`config.mk`:
```
export PLATFORM = ihp-sg13g2
export DESIGN_NAME = lane_slice_seq_flat
export DESIGN_NICKNAME = d
export VERILOG_FILES = /design/src/rtl/lane_slice_if.sv /design/src/rtl/lane_slice_seq.sv /design/src/flat_wrapper.sv
export SDC_FILE = /design/constraint.sdc
export NUM_CORES = 1
export LEC_CHECK = 0
export BUFFER_PORTS_ARGS = -buffer_cell sg13g2_buf_2
export CAP_MARGIN = 40
export CORE_MARGIN = 18
export CORE_UTILIZATION = 30
export CTS_BUF_LIST = sg13g2_buf_4 sg13g2_buf_8 sg13g2_buf_16
export DETAILED_ROUTE_END_ITERATION = 8
export PLACE_DENSITY = 0.53
export SLEW_MARGIN = 20
export SYNTH_ARGS = -nofsm -noshare
export SYNTH_HDL_FRONTEND = slang
export SYNTH_SLANG_ARGS = --single-unit
```
`constraint.sdc`:
```
create_clock -name clock -period 1.3 [get_ports clock]
set_input_delay 0.26 -clock clock [delete_from_list [all_inputs] [get_ports clock]]
set_output_delay 0.26 -clock clock [all_outputs]
set_load 0.02 [all_outputs]
```
`src/rtl/lane_slice_if.sv`:
```
// Command, issue and commit signals of the lane slice sequencer, grouped as one bundle.
// The master side offers slice commands, stall and commits; the slave side is the sequencer.
interface lane_slice_if #(
    parameter int WIDTH_INDEX = 8,
    parameter int WIDTH_LEN   = 6
);
    logic                   I_Cmd_Valid;
    logic                   O_Cmd_Ready;
    logic [WIDTH_INDEX-1:0] I_Cmd_Base;
    logic [WIDTH_INDEX-1:0] I_Cmd_Stride;
    logic [WIDTH_LEN-1:0]   I_Cmd_Len;
    logic                   I_Stall;
    logic                   O_Issue_Valid;
    logic [WIDTH_INDEX-1:0] O_Issue_Index;
    logic                   O_Issue_Last;
    logic                   I_Commit;
    logic                   O_Busy;
    logic                   O_Done;
    logic                   O_Err;

    modport master (
        output I_Cmd_Valid, I_Cmd_Base, I_Cmd_Stride, I_Cmd_Len, I_Stall, I_Commit,
        input  O_Cmd_Ready, O_Issue_Valid, O_Issue_Index, O_Issue_Last, O_Busy, O_Done, O_Err
    );

    modport slave (
        input  I_Cmd_Valid, I_Cmd_Base, I_Cmd_Stride, I_Cmd_Len, I_Stall, I_Commit,
        output O_Cmd_Ready, O_Issue_Valid, O_Issue_Index, O_Issue_Last, O_Busy, O_Done, O_Err
    );
endinterface

```
`src/rtl/lane_slice_seq.sv`:
```
// Lane slice sequencer: accepts a (base, stride, length) slice command, issues one
// register-file element index per cycle subject to stall and an outstanding-element
// credit limit, tracks commits and pulses O_Done once the whole slice has retired.
module lane_slice_seq #(
    parameter int WIDTH_INDEX = 8,
    parameter int WIDTH_LEN   = 6,
    parameter int MAX_OUT     = 8
) (
    input logic         clock,
    input logic         reset,
    lane_slice_if.slave bus
);
    localparam int OUT_W = $clog2(MAX_OUT + 1);
    localparam logic [OUT_W-1:0]     OUT_MAX  = OUT_W'(MAX_OUT);
    localparam logic [OUT_W-1:0]     OUT_ONE  = OUT_W'(1);
    localparam logic [OUT_W-1:0]     OUT_ZERO = '0;
    localparam logic [WIDTH_LEN-1:0] LEN_ONE  = WIDTH_LEN'(1);
    localparam logic [WIDTH_LEN-1:0] LEN_ZERO = '0;

    typedef enum logic [1:0] {
        IDLE  = 2'd0,
        ISSUE = 2'd1,
        DRAIN = 2'd2
    } state_t;

    state_t                 state_q, state_d;
    logic [WIDTH_INDEX-1:0] index_q, index_d;
    logic [WIDTH_INDEX-1:0] stride_q, stride_d;
    logic [WIDTH_LEN-1:0]   remain_q, remain_d;
    logic [OUT_W-1:0]       outst_q, outst_d;
    logic                   done_q, done_d;
    logic                   err_q, err_d;

    logic issue;
    logic issue_last;

    // Issue is purely a function of registered state and the live stall input.
    always_comb begin
        issue      = (state_q == ISSUE) && !bus.I_Stall && (outst_q < OUT_MAX);
        issue_last = issue && (remain_q == LEN_ONE);
    end

    // Next-state, datapath and credit-counter update.
    always_comb begin
        state_d  = state_q;
        index_d  = index_q;
        stride_d = stride_q;
        remain_d = remain_q;
        outst_d  = outst_q;
        done_d   = 1'b0;
        err_d    = err_q;

        // Commits are honoured in every state; an issue and a commit in the
        // same cycle cancel. A commit with nothing outstanding is an error.
        if (issue && !bus.I_Commit) begin
            outst_d = outst_q + OUT_ONE;
        end else if (bus.I_Commit && !issue) begin
            if (outst_q == OUT_ZERO) begin
                err_d = 1'b1;
            end else begin
                outst_d = outst_q - OUT_ONE;
            end
        end

        case (state_q)
            IDLE: begin
                // Acceptance follows the ready handshake alone; stall only freezes a running slice.
                if (bus.I_Cmd_Valid) begin
                    if (bus.I_Cmd_Len != LEN_ZERO) begin
                        index_d  = bus.I_Cmd_Base;
                        stride_d = bus.I_Cmd_Stride;
                        remain_d = bus.I_Cmd_Len;
                        state_d  = ISSUE;
                    end else begin
                        state_d = DRAIN;
                    end
                end
            end
            ISSUE: begin
                if (issue) begin
                    index_d  = index_q + stride_q;
                    remain_d = remain_q - LEN_ONE;
                    if (issue_last) begin
                        state_d = DRAIN;
                    end
                end
            end
            DRAIN: begin
                // Retire once every element of this slice (and any earlier one) has committed.
                if (!bus.I_Stall && (outst_d == OUT_ZERO)) begin
                    state_d = IDLE;
                    done_d  = 1'b1;
                end
            end
            default: begin
                state_d = IDLE;
            end
        endcase
    end

    // State register with synchronous active-high reset; a reset abandons any slice silently.
    always_ff @(posedge clock) begin
        if (reset) begin
            state_q  <= IDLE;
            index_q  <= '0;
            stride_q <= '0;
            remain_q <= '0;
            outst_q  <= '0;
            done_q   <= 1'b0;
            err_q    <= 1'b0;
        end else begin
            state_q  <= state_d;
            index_q  <= index_d;
            stride_q <= stride_d;
            remain_q <= remain_d;
            outst_q  <= outst_d;
            done_q   <= done_d;
            err_q    <= err_d;
        end
    end

    assign bus.O_Cmd_Ready   = (state_q == IDLE);
    assign bus.O_Issue_Valid = issue;
    assign bus.O_Issue_Index = index_q;
    assign bus.O_Issue_Last  = issue_last;
    assign bus.O_Busy        = (state_q != IDLE);
    assign bus.O_Done        = done_q;
    assign bus.O_Err         = err_q;
endmodule

```
`src/flat_wrapper.sv`:
```
// flat-port wrapper written by rule: the top's interface ports become plain ports
module lane_slice_seq_flat 
#(
    parameter int WIDTH_INDEX = 8,
    parameter int WIDTH_LEN   = 6,
    parameter int MAX_OUT     = 8
)
  (clock, reset, bus_I_Cmd_Valid, bus_I_Cmd_Base, bus_I_Cmd_Stride, bus_I_Cmd_Len, bus_I_Stall, bus_I_Commit, bus_O_Cmd_Ready, bus_O_Issue_Valid, bus_O_Issue_Index, bus_O_Issue_Last, bus_O_Busy, bus_O_Done, bus_O_Err);
  lane_slice_if #(.WIDTH_INDEX(WIDTH_INDEX), .WIDTH_LEN(WIDTH_LEN)) bus_i ();
  input logic clock;
  input logic reset;
  input wire logic [$bits(bus_i.I_Cmd_Valid)-1:0] bus_I_Cmd_Valid;
  input wire logic [$bits(bus_i.I_Cmd_Base)-1:0] bus_I_Cmd_Base;
  input wire logic [$bits(bus_i.I_Cmd_Stride)-1:0] bus_I_Cmd_Stride;
  input wire logic [$bits(bus_i.I_Cmd_Len)-1:0] bus_I_Cmd_Len;
  input wire logic [$bits(bus_i.I_Stall)-1:0] bus_I_Stall;
  input wire logic [$bits(bus_i.I_Commit)-1:0] bus_I_Commit;
  output wire logic [$bits(bus_i.O_Cmd_Ready)-1:0] bus_O_Cmd_Ready;
  output wire logic [$bits(bus_i.O_Issue_Valid)-1:0] bus_O_Issue_Valid;
  output wire logic [$bits(bus_i.O_Issue_Index)-1:0] bus_O_Issue_Index;
  output wire logic [$bits(bus_i.O_Issue_Last)-1:0] bus_O_Issue_Last;
  output wire logic [$bits(bus_i.O_Busy)-1:0] bus_O_Busy;
  output wire logic [$bits(bus_i.O_Done)-1:0] bus_O_Done;
  output wire logic [$bits(bus_i.O_Err)-1:0] bus_O_Err;
  assign bus_i.I_Cmd_Valid = bus_I_Cmd_Valid;
  assign bus_i.I_Cmd_Base = bus_I_Cmd_Base;
  assign bus_i.I_Cmd_Stride = bus_I_Cmd_Stride;
  assign bus_i.I_Cmd_Len = bus_I_Cmd_Len;
  assign bus_i.I_Stall = bus_I_Stall;
  assign bus_i.I_Commit = bus_I_Commit;
  assign bus_O_Cmd_Ready = bus_i.O_Cmd_Ready;
  assign bus_O_Issue_Valid = bus_i.O_Issue_Valid;
  assign bus_O_Issue_Index = bus_i.O_Issue_Index;
  assign bus_O_Issue_Last = bus_i.O_Issue_Last;
  assign bus_O_Busy = bus_i.O_Busy;
  assign bus_O_Done = bus_i.O_Done;
  assign bus_O_Err = bus_i.O_Err;
  lane_slice_seq #(.WIDTH_INDEX(WIDTH_INDEX), .WIDTH_LEN(WIDTH_LEN), .MAX_OUT(MAX_OUT)) u_core (.clock(clock), .reset(reset), .bus(bus_i));
endmodule
```
Word-level counts from Yosys, hierarchy flattened
Cells that the tools add are included.
- add/subtract/negate cells: 4
- $lt $le $gt $ge: 1
- equality and inequality tests: 8
- multiplexer cells: 18
- bitwise gates (word level): 2
- reductions and logical operators: 20
- operators with widths (operator ; count):
    2-to-1 mux 8 bit ; 3
    2-to-1 mux 6 bit ; 3
    case mux 8 bit (2 select lines) ; 1
    2-to-1 mux 4 bit ; 3
    case mux 6 bit (2 select lines) ; 1
    2-to-1 mux 2 bit ; 5
    adder 8 bit ; 1
    logical NOT 4 bit ; 2
    AND reduction 4 bit ; 2
    == test 6 x 1 -> 1 bit (second input constant) ; 1
    logical AND 1 bit ; 6
    inequality test 2 x 1 -> 1 bit (second input constant) ; 3
    case mux 2 bit (3 select lines) ; 1
    AND reduction 3 bit ; 2
    nonzero test 6 bit ; 1
    subtractor 6 x 1 -> 6 bit (second input constant) ; 1
    adder 4 x 1 -> 4 bit (second input constant) ; 1
    < comparator 4 bit (second input constant) ; 1
    inequality test 2 bit (second input constant) ; 2
    nonzero test 2 bit ; 2
    subtractor 4 x 1 -> 4 bit (second input constant) ; 1
    logical NOT 1 bit ; 3
    == test 2 x 1 -> 1 bit (second input constant) ; 1
    == test 2 bit (second input constant) ; 1
    other kinds (4) ; 5
- register bits after elaboration: 30
- bits of input ports: 27
- output and inout bits: 14
- word-level logic and storage cells: 60

Depth between registers and ports, before layout
Gate-level depths: netlist of run 1.
- depth in word-level cells: 11
- depth in mapped cells: 10
- mapped depth without buffers: 8

Worst setup path after synthesis of run 1
No wires, ideal clock.
- path type: register to register
- from: register u_core.state_q[0]
- to: register u_core.state_q[1]
- library setup time: 0.117 ns
- data arrival time: 1.126 ns
- data required time: 1.183 ns
- slack: 0.057 ns
- stages on the path, launching flop included: 9
- buffers on the path: 2
- clock period less this slack: 1.243 ns
- path through: dfrbpq_1 > buf_8 > nor2b_2 > buf_8 > nand2_2 > nor4_2 > nor2_1 > nor4_1 > a21o_1
- elaborated cells on any way between the ends: 19
- those cells by class: eq/ne: 6; mux: 3; reduce/logical: 10
- RTL lines (element ; RTL line ; source):
    start: declaration ; lane_slice_seq.sv:26 ; state_t state_q, state_d;
    start signal: assignment ; lane_slice_seq.sv:112 ; state_q <= state_d;
    == test 2 x 1 -> 1 bit ; lane_slice_seq.sv:39 ; issue = (state_q == ISSUE) && !bus.I_Stall && (outst_q < OUT_MAX);
    logical AND 1 bit (2 in series) ; lane_slice_seq.sv:39 ;
    logical AND 1 bit ; lane_slice_seq.sv:40 ; issue_last = issue && (remain_q == LEN_ONE);
    named net bus_O_Issue_Last ; flat_wrapper.sv:21 ; output wire logic [$bits(bus_i.O_Issue_Last)-1:0] bus_O_Issue_Last;
    inequality test 2 bit (no source line) ; n/a ;
    AND reduction 4 bit (no source line) ; n/a ;
The timed path passes the listed nets, and every way through them passes these cells.
A chain may end at the register's enable or synchronous reset.

Worst setup path in the final report of run 1
- from: register u_core.state_q[0]
- to: output bus_O_Issue_Last
- cells in the longest elaborated chain, start to end: 4
- ends and longest elaborated chain (element ; RTL line):
    == test 2 x 1 -> 1 bit ; lane_slice_seq.sv:39
    logical AND 1 bit (2 in series) ; lane_slice_seq.sv:39
    logical AND 1 bit ; lane_slice_seq.sv:40
    end: declaration ; flat_wrapper.sv:21
No other way between the ends.

==> impl_metrics.csv, run 1 <==
group,metric,value,unit
clock_tree,cts_hold_buffers,0,
clock_tree,clkLatencyLatePin,0.23,ns
global_route,antenna_found_initial,0,
placed_design,numPortBuffers,40,
clock_tree,clk_path_buf_depth,2,
power,cellPowerDensity,493,nW/um2
clock_tree,clk_pin_slew_worst_paths,0.04,ns
cells_and_area,seqCellArea,1470,um2
logic_synthesis,combinational_family_with_the_most_area_after_synthesis,"simple AND/OR/NAND/NOR gates",
route,metal4_wirelength,58,um
placed_design,detailed_place_hpwl,6.30,mm
timing,setup_viol_count_final,0,
logic_synthesis,synth-compound-area-share,0.191,
logic_synthesis,synthesis.instances,253,
die,i_o_pin_count,41,
logic_synthesis,avgSynthCellArea,14.1,um2
power,total_power,2.28,mW
cells_and_area,final_nets,400,
worst_setup_path,critical_path_class,"reg -> out",
global_route,grt_pass1_wl,12.3,mm
clock_tree,cts_tree,"done",
cells_and_area,antenna-diode-count,0,
timing,timing.fmax,813,MHz
timing,setup_repair_after_global_routing_missed_its_margin,"yes",
route,metal3RoutedLength,3.64,mm
placed_design,place_congestion,0.496,
worst_setup_path,critical_path.startpoint,"u_core.state_q[0]",
flow_run,max_cap_viols,0,
timing,max_fanout_violation_count,0,
cells_and_area,fill_cells,787,
logic_synthesis,synth.ff_latch_count,30,
die,core-area,11500,um2
route,route.detailed.drc,0,
global_route,first_global_vias,2035,
worst_setup_path,path_max_fanout,3,
route,drt_pass1_iterations,4,
placed_design,place.detailed.instances,356,
route,wl_metal2,4.13,mm
route,avgViaCountPerCell,5.30,
worst_setup_path,startpoint_type,"flip-flop",
clock_tree,clock_sinks,30,
die,rows,28,
route,drt_iter0_markers,101,
power,max-vdd-ir-drop,4040,uV
cells_and_area,drive_gt1_frac,0.174,
logic_synthesis,synth.mux.area_fraction,0.0304,
worst_setup_path,required_time_at_the_endpoint_of_the_critical_path,1.04,ns
logic_synthesis,synth_xor_area_frac,0.0406,
global_route,grt_overflow,0,
timing,max-slew-margin-rel,0.920,
route,drt.antenna.violating_nets,0,
clock_tree,cts_root_buffer,"sg13g2_buf_4",
logic_synthesis,seq_area_frac_synth,0.411,
power,leakage,438,nW
logic_synthesis,ys_types,31,
die,tapcell.inserted,0,
logic_synthesis,post_synth_and_or_nand_nor_area_fraction,0.271,
clock_tree,cts-buffers-inserted,9,
timing,tightestPinTransition,0.200,ns
timing,final_clock_period_utilization_by_the_worst_path,0.947,
clock_tree,clock_tree.htree_level_count,3,
outcome,outcome,"finished clean",
worst_setup_path,cp_data_arrival_time,0.97,ns
cells_and_area,final_cell_count_no_fill,373,
global_route,pin_count_of_the_biggest_net_entering_global_routing,9,
route,drt-total-wl,7.83,mm
timing,report.final.hold_viol_count,0,
die,initial_utilization,0.311,
route,routedWlPerCell,21.0,um
hold_path,worst_hold_path_type,"in -> reg",
hold_path,startpoint_of_the_most_critical_hold_path,"bus_I_Cmd_Stride[0]",
logic_synthesis,yosysWarnings,1,
global_route,gr-usage-all-layers,0.0522,
route,vias,1976,
worst_setup_path,reg_to_reg_critical_path_startpoint,"u_core.state_q[0]",
cells_and_area,multiInputGateArea,1910,um2
worst_setup_path,endpoint_kind,"output pin",
die,design.die.area,21100,um2
timing,worst_clock_skew,0.00808,ns
logic_synthesis,netlist_area,3580,um2
die,dieHeight,145,um
cells_and_area,layout-area-overhead-vs-synth,29.2,%
timing,layout_min_cycle_time,1.23,ns
logic_synthesis,postSynth.topFlopCell,"sg13g2_dfrbpq_1",
die,die_x,145,um
timing,finalMaxSlewViolations,0,
-- layout make-up --
cell class,count,area share
sequential,30,0.318
tie,30,0.0471
inverter,12,0.0153
clock buffer,9,0.0283
clock inverter,2,0.00236
timing repair buffer,92,0.175
multi-input combinational,198,0.414
-- synth_stat cells (all sizes together), types with 3 or more instances --
| cell | instances | area [um2] |
|---|---|---|
| a22oi | 11 | 119 |
| mux2 | 6 | 109 |
| nand3 | 5 | 45.4 |
| xnor2 | 8 | 116 |
| a21oi | 22 | 200 |
| nand2b | 4 | 36.3 |
| nand2 | 36 | 265 |
| inv | 12 | 70.8 |
| a21o | 3 | 38.1 |
| and2 | 5 | 45.4 |
| nor2b | 6 | 58.1 |
| nor3 | 8 | 72.6 |
| o21ai | 23 | 209 |
| nor4 | 4 | 65.3 |
| dfrbpq | 30 | 1470 |
| buf | 12 | 122 |
| a221oi | 8 | 116 |
| nor2 | 38 | 276 |
-- where the power goes --
group          switching (mW)  internal [mW]  total [mW]
combinational           0.230          0.185       0.415
sequential             0.0370           1.33        1.37
clock                   0.235          0.257       0.493
-- worst max-delay path, cell delays in order (launching register included) --
cell,delay (ns)
sg13g2_dfrbpq_1,0.18
sg13g2_nor2b_2,0.13
sg13g2_nand2_2,0.08
sg13g2_buf_8,0.09
sg13g2_nor4_2,0.13
sg13g2_buf_2,0.14
-- path summary, 6_finish.rpt --
path              slack, ns  depth (start not counted)                  to
hold reg to reg        0.29                          2    u_core.bus.O_Err
setup reg to reg       0.11                          9   u_core.state_q[0]
setup / recovery       0.07                          5    bus_O_Issue_Last
hold / removal         0.21                          3  u_core.stride_q[0]
-- stage by stage --
| stage | util | TNS, ns | setup WS (ns) | area (um2) | hold slack (ns) |
|---|---|---|---|---|---|
| 3_5_place_dp | 0.382 | -0.696 | -0.0759 | 4390 | 0.290 |
| 6_report | 0.402 | 0 | 0.0695 | 4620 | 0.206 |
| 5_1_grt | 0.402 | -0.0326 | -0.0259 | 4620 | 0.183 |
| 3_3_place_gp | 0.382 | -0.330 | -0.0671 | 4390 | 0.277 |
| 4_1_cts | 0.395 | 0 | 0.00328 | 4540 | 0.192 |
| 2_1_floorplan | - | 0 | 0.0573 | 3790 | 0.288 |
-- layout by cell type (no fill, tap or decap), drive strengths merged --
cell type    n
xnor2        8
and3         2
a22oi       11
mux2         6
nand3        5
nand2b       4
dfrbpq      30
nand4        2
inv         14
nor3         8
or4          2
nand2       36
a221oi       8
or2          2
xor2         2
a21o         3
a21oi       22
tiehi       30
nor2        38
and2         5
or3          1
buf        101
o21ai       23
nor2b        6
nor4         4
-- state kept, by name, summed over array words and instances (netlist names) --
name / count
u_core.stride_q: 8
u_core.bus.O_Issue_Index: 8
u_core.outst_q: 4
u_core.bus.O_Err: 1
u_core.bus.O_Done: 1
u_core.remain_q: 6
u_core.state_q: 2
-- cell families after synthesis --
kind of cell	Yosys count
buffers and inverters	24
AOI/OAI and AO/OA	67
muxes	6
and+or+nand+nor	115
other	1
DFF	30
xor gates and xnor gates	10
-- layer usage --
metal,share of wire,GRT usage,vias to the layer above
Metal1,-,-,1110
Metal2,0.53,0.128,851
Metal3,0.46,0.0859,15
Metal4,0.0074,0,0
Metal5,0,0,-
-- timing repair --
action                     in CTS  in global routing
setup endpoints to repair       1                 10
resized for setup               1                  7
setup buffers                   1                  5
pin swaps                       2                  5
Power figures use the tool's default switching activity.
==> run 2, diff against run 1 <==
--- a/config.mk
+++ b/config.mk
@@ -11,7 +11,7 @@
 export CORE_UTILIZATION = 30
 export CTS_BUF_LIST = sg13g2_buf_4 sg13g2_buf_8 sg13g2_buf_16
 export DETAILED_ROUTE_END_ITERATION = 8
-export PLACE_DENSITY = 0.53
+export PLACE_DENSITY_LB_ADDON = 0.15
 export SLEW_MARGIN = 20
 export SYNTH_ARGS = -nofsm -noshare
 export SYNTH_HDL_FRONTEND = slang
==> constraint.sdc (replaced) <==
create_clock -name clock -period 1.6 [get_ports clock]
set_input_delay 0.32 -clock clock [delete_from_list [all_inputs] [get_ports clock]]
set_output_delay 0.32 -clock clock [all_outputs]
set_load 0.02 [all_outputs]
==> run 2 against run 1 <==
Net effect:
- non-clock buffer count fell by 36
- routed wire length is 6.8% lower
- cell count shrank 9.7%
- die area did not move
- cell area fell by 7.1%
- flip-flop and latch count did not move
- critical path depth decreased by 1
- utilization decreased by 2.9 points
- power is 20% lower
- count of clock-buffer cells in the layout did not move
- critical endpoint unchanged
- largest power group unchanged
==> impl_metrics.csv, run 2 (synthesis gave the netlist of run 1 again) <==
group,metric,value,unit
clock_tree,clk_path_buf_depth,2,
die,rows,28,
placed_design,detailed_place_hpwl,5.72,mm
timing,worst_clock_skew,0.00472,ns
global_route,grt_overflow,0,
timing,max-slew-margin-rel,0.879,
worst_setup_path,critical_path_buf_inv_count,1,
worst_setup_path,cp_top_family,"simple AND/OR/NAND/NOR gates",
timing,timing.fmax,705,MHz
timing,post_route_hold_slack,0.265,ns
global_route,pin_count_of_the_biggest_net_entering_global_routing,9,
clock_tree,clk_pin_slew_worst_paths,0.04,ns
die,core-area,11500,um2
timing,tightestPinTransition,0.303,ns
clock_tree,clkLatencyLatePin,0.22,ns
route,drt_iter0_markers,78,
clock_tree,cts_hold_buffers,0,
global_route,grt_pass1_wl,11.7,mm
clock_tree,cts_root_buffer,"sg13g2_buf_4",
placed_design,placedInstanceArea,4150,um2
route,drt-total-wl,7.29,mm
route,drt_pass1_iterations,4,
placed_design,place.detailed.instances,326,
worst_setup_path,timing.critical_path.slowest_cell_delay,0.21,ns
route,drt.antenna.violating_nets,0,
global_route,antenna_found_initial,0,
timing,final_clock_period_utilization_by_the_worst_path,0.886,
power,cellPowerDensity,423,nW/um2
worst_setup_path,critical_path_class,"reg -> out",
global_route,first_global_vias,1956,
power,leakage,460,nW
global_route,grt_most_used_layer,"Metal2",
timing,setup_viol_count_final,0,
cells_and_area,stdcell_area,4290,um2
clock_tree,cts-buffers-inserted,9,
placed_design,numPortBuffers,40,
global_route,gr-usage-all-layers,0.0496,
timing,report.final.hold_viol_count,0,
clock_tree,cts_tree,"done",
timing,final.setup.tns,0,ns
die,i_o_pin_count,41,
route,routedWlPerCell,21.6,um
worst_setup_path,required_time_at_the_endpoint_of_the_critical_path,1.28,ns
cells_and_area,drive_gt1_frac,0.169,
clock_tree,clock_tree.htree_level_count,3,
route,vias,1888,
die,dieHeight,145,um
flow_run,max_cap_viols,0,
clock_tree,post-cts-setup-buffers,0,
global_route,grt.metal3_usage,0.0841,
cells_and_area,final_nets,364,
timing,setup_repair_after_global_routing_missed_its_margin,"no",
cells_and_area,layout-area-overhead-vs-synth,20.0,%
die,initial_utilization,0.311,
clock_tree,cts_resized,0,
worst_setup_path,startpoint_type,"flip-flop",
cells_and_area,layout.cells.most_common,"sg13g2_buf_2",
worst_setup_path,cp_data_arrival_time,1.10,ns
cells_and_area,antenna-diode-count,0,
power,max-vdd-ir-drop,4270,uV
route,avgViaCountPerCell,5.60,
timing,finalMaxSlewViolations,0,
placed_design,place_congestion,0.490,
cells_and_area,final_cell_count_no_fill,337,
die,die_x,145,um
cells_and_area,post-route-util,0.374,
hold_path,worst_hold_path_type,"in -> reg",
worst_setup_path,endpoint_kind,"output pin",
timing,layout_min_cycle_time,1.42,ns
worst_setup_path,timing.critical_path.cells,"nor2_1 -> nand2_2 -> nor4_2 -> buf_2",
cells_and_area,mostFrequentLayoutCells,"sg13g2_buf_2, sg13g2_nor2_1, sg13g2_nand2_1, sg13g2_dfrbpq_1, sg13g2_tiehi",
worst_setup_path,critical_path.slowest_cell,"sg13g2_nor4_2",
global_route,gr_layer_usage_metal4,0.000218,
global_route,gr-usage-metal2,0.118,
outcome,outcome,"finished clean",
die,tapcell.inserted,0,
clock_tree,clock_sinks,30,
die,design.die.area,21100,um2
timing,max_fanout_violation_count,0,
route,route.detailed.drc,0,
worst_setup_path,path_max_fanout,6,
-- run 2: cell count changes in the layout (fill, tap and decap cells not counted) --
cell           before  now
sg13g2_buf_1       43   13
sg13g2_buf_4       13    9
sg13g2_buf_8        2    0
sg13g2_nor2_1      36   38
sg13g2_nor2_2       2    0
-- run 2: final timing paths --
check             depth (start not counted)                           to  slack (ns)               from
setup / recovery                          4             bus_O_Issue_Last        0.18  u_core.outst_q[3]
hold / removal                            2             u_core.bus.O_Err        0.26              reset
hold reg to reg                           1            u_core.bus.O_Done        0.28  u_core.state_q[0]
setup reg to reg                          7  u_core.bus.O_Issue_Index[6]        0.31  u_core.state_q[0]
-- run 2: final cells by class --
| cell class | count | area (um2) |
|---|---|---|
| Sequential cell | 30 | 1470 |
| Multi-Input combinational cell | 198 | 1910 |
| Clock buffer | 9 | 131 |
| Clock inverter | 2 | 10.9 |
| Timing Repair Buffer | 56 | 484 |
| Inverter | 12 | 70.8 |
| Fill cell | 775 | 7190 |
| Tie cell | 30 | 218 |
-- run 2: layer usage --
layer   wire length, um  vias to the layer above
Metal1                -                     1039
Metal2             3770                      815
Metal3             3390                       34
Metal4              128                        0
Metal5                0                        -
-- run 2: per-stage QoR --
stage	setup WS (ns)	power, mW
finish	0.182	1.81
global route	0.0637	1.92
floorplan	0.344	1.33
CTS	0.149	1.84
detailed placement	0.138	1.42
global placement	0.174	1.43
-- run 2: report_power, final --
part | switching, mW | total [mW] | internal, mW
logic | 0.170 | 0.295 | 0.125
registers | 0.0361 | 1.12 | 1.08
clock network | 0.190 | 0.400 | 0.209
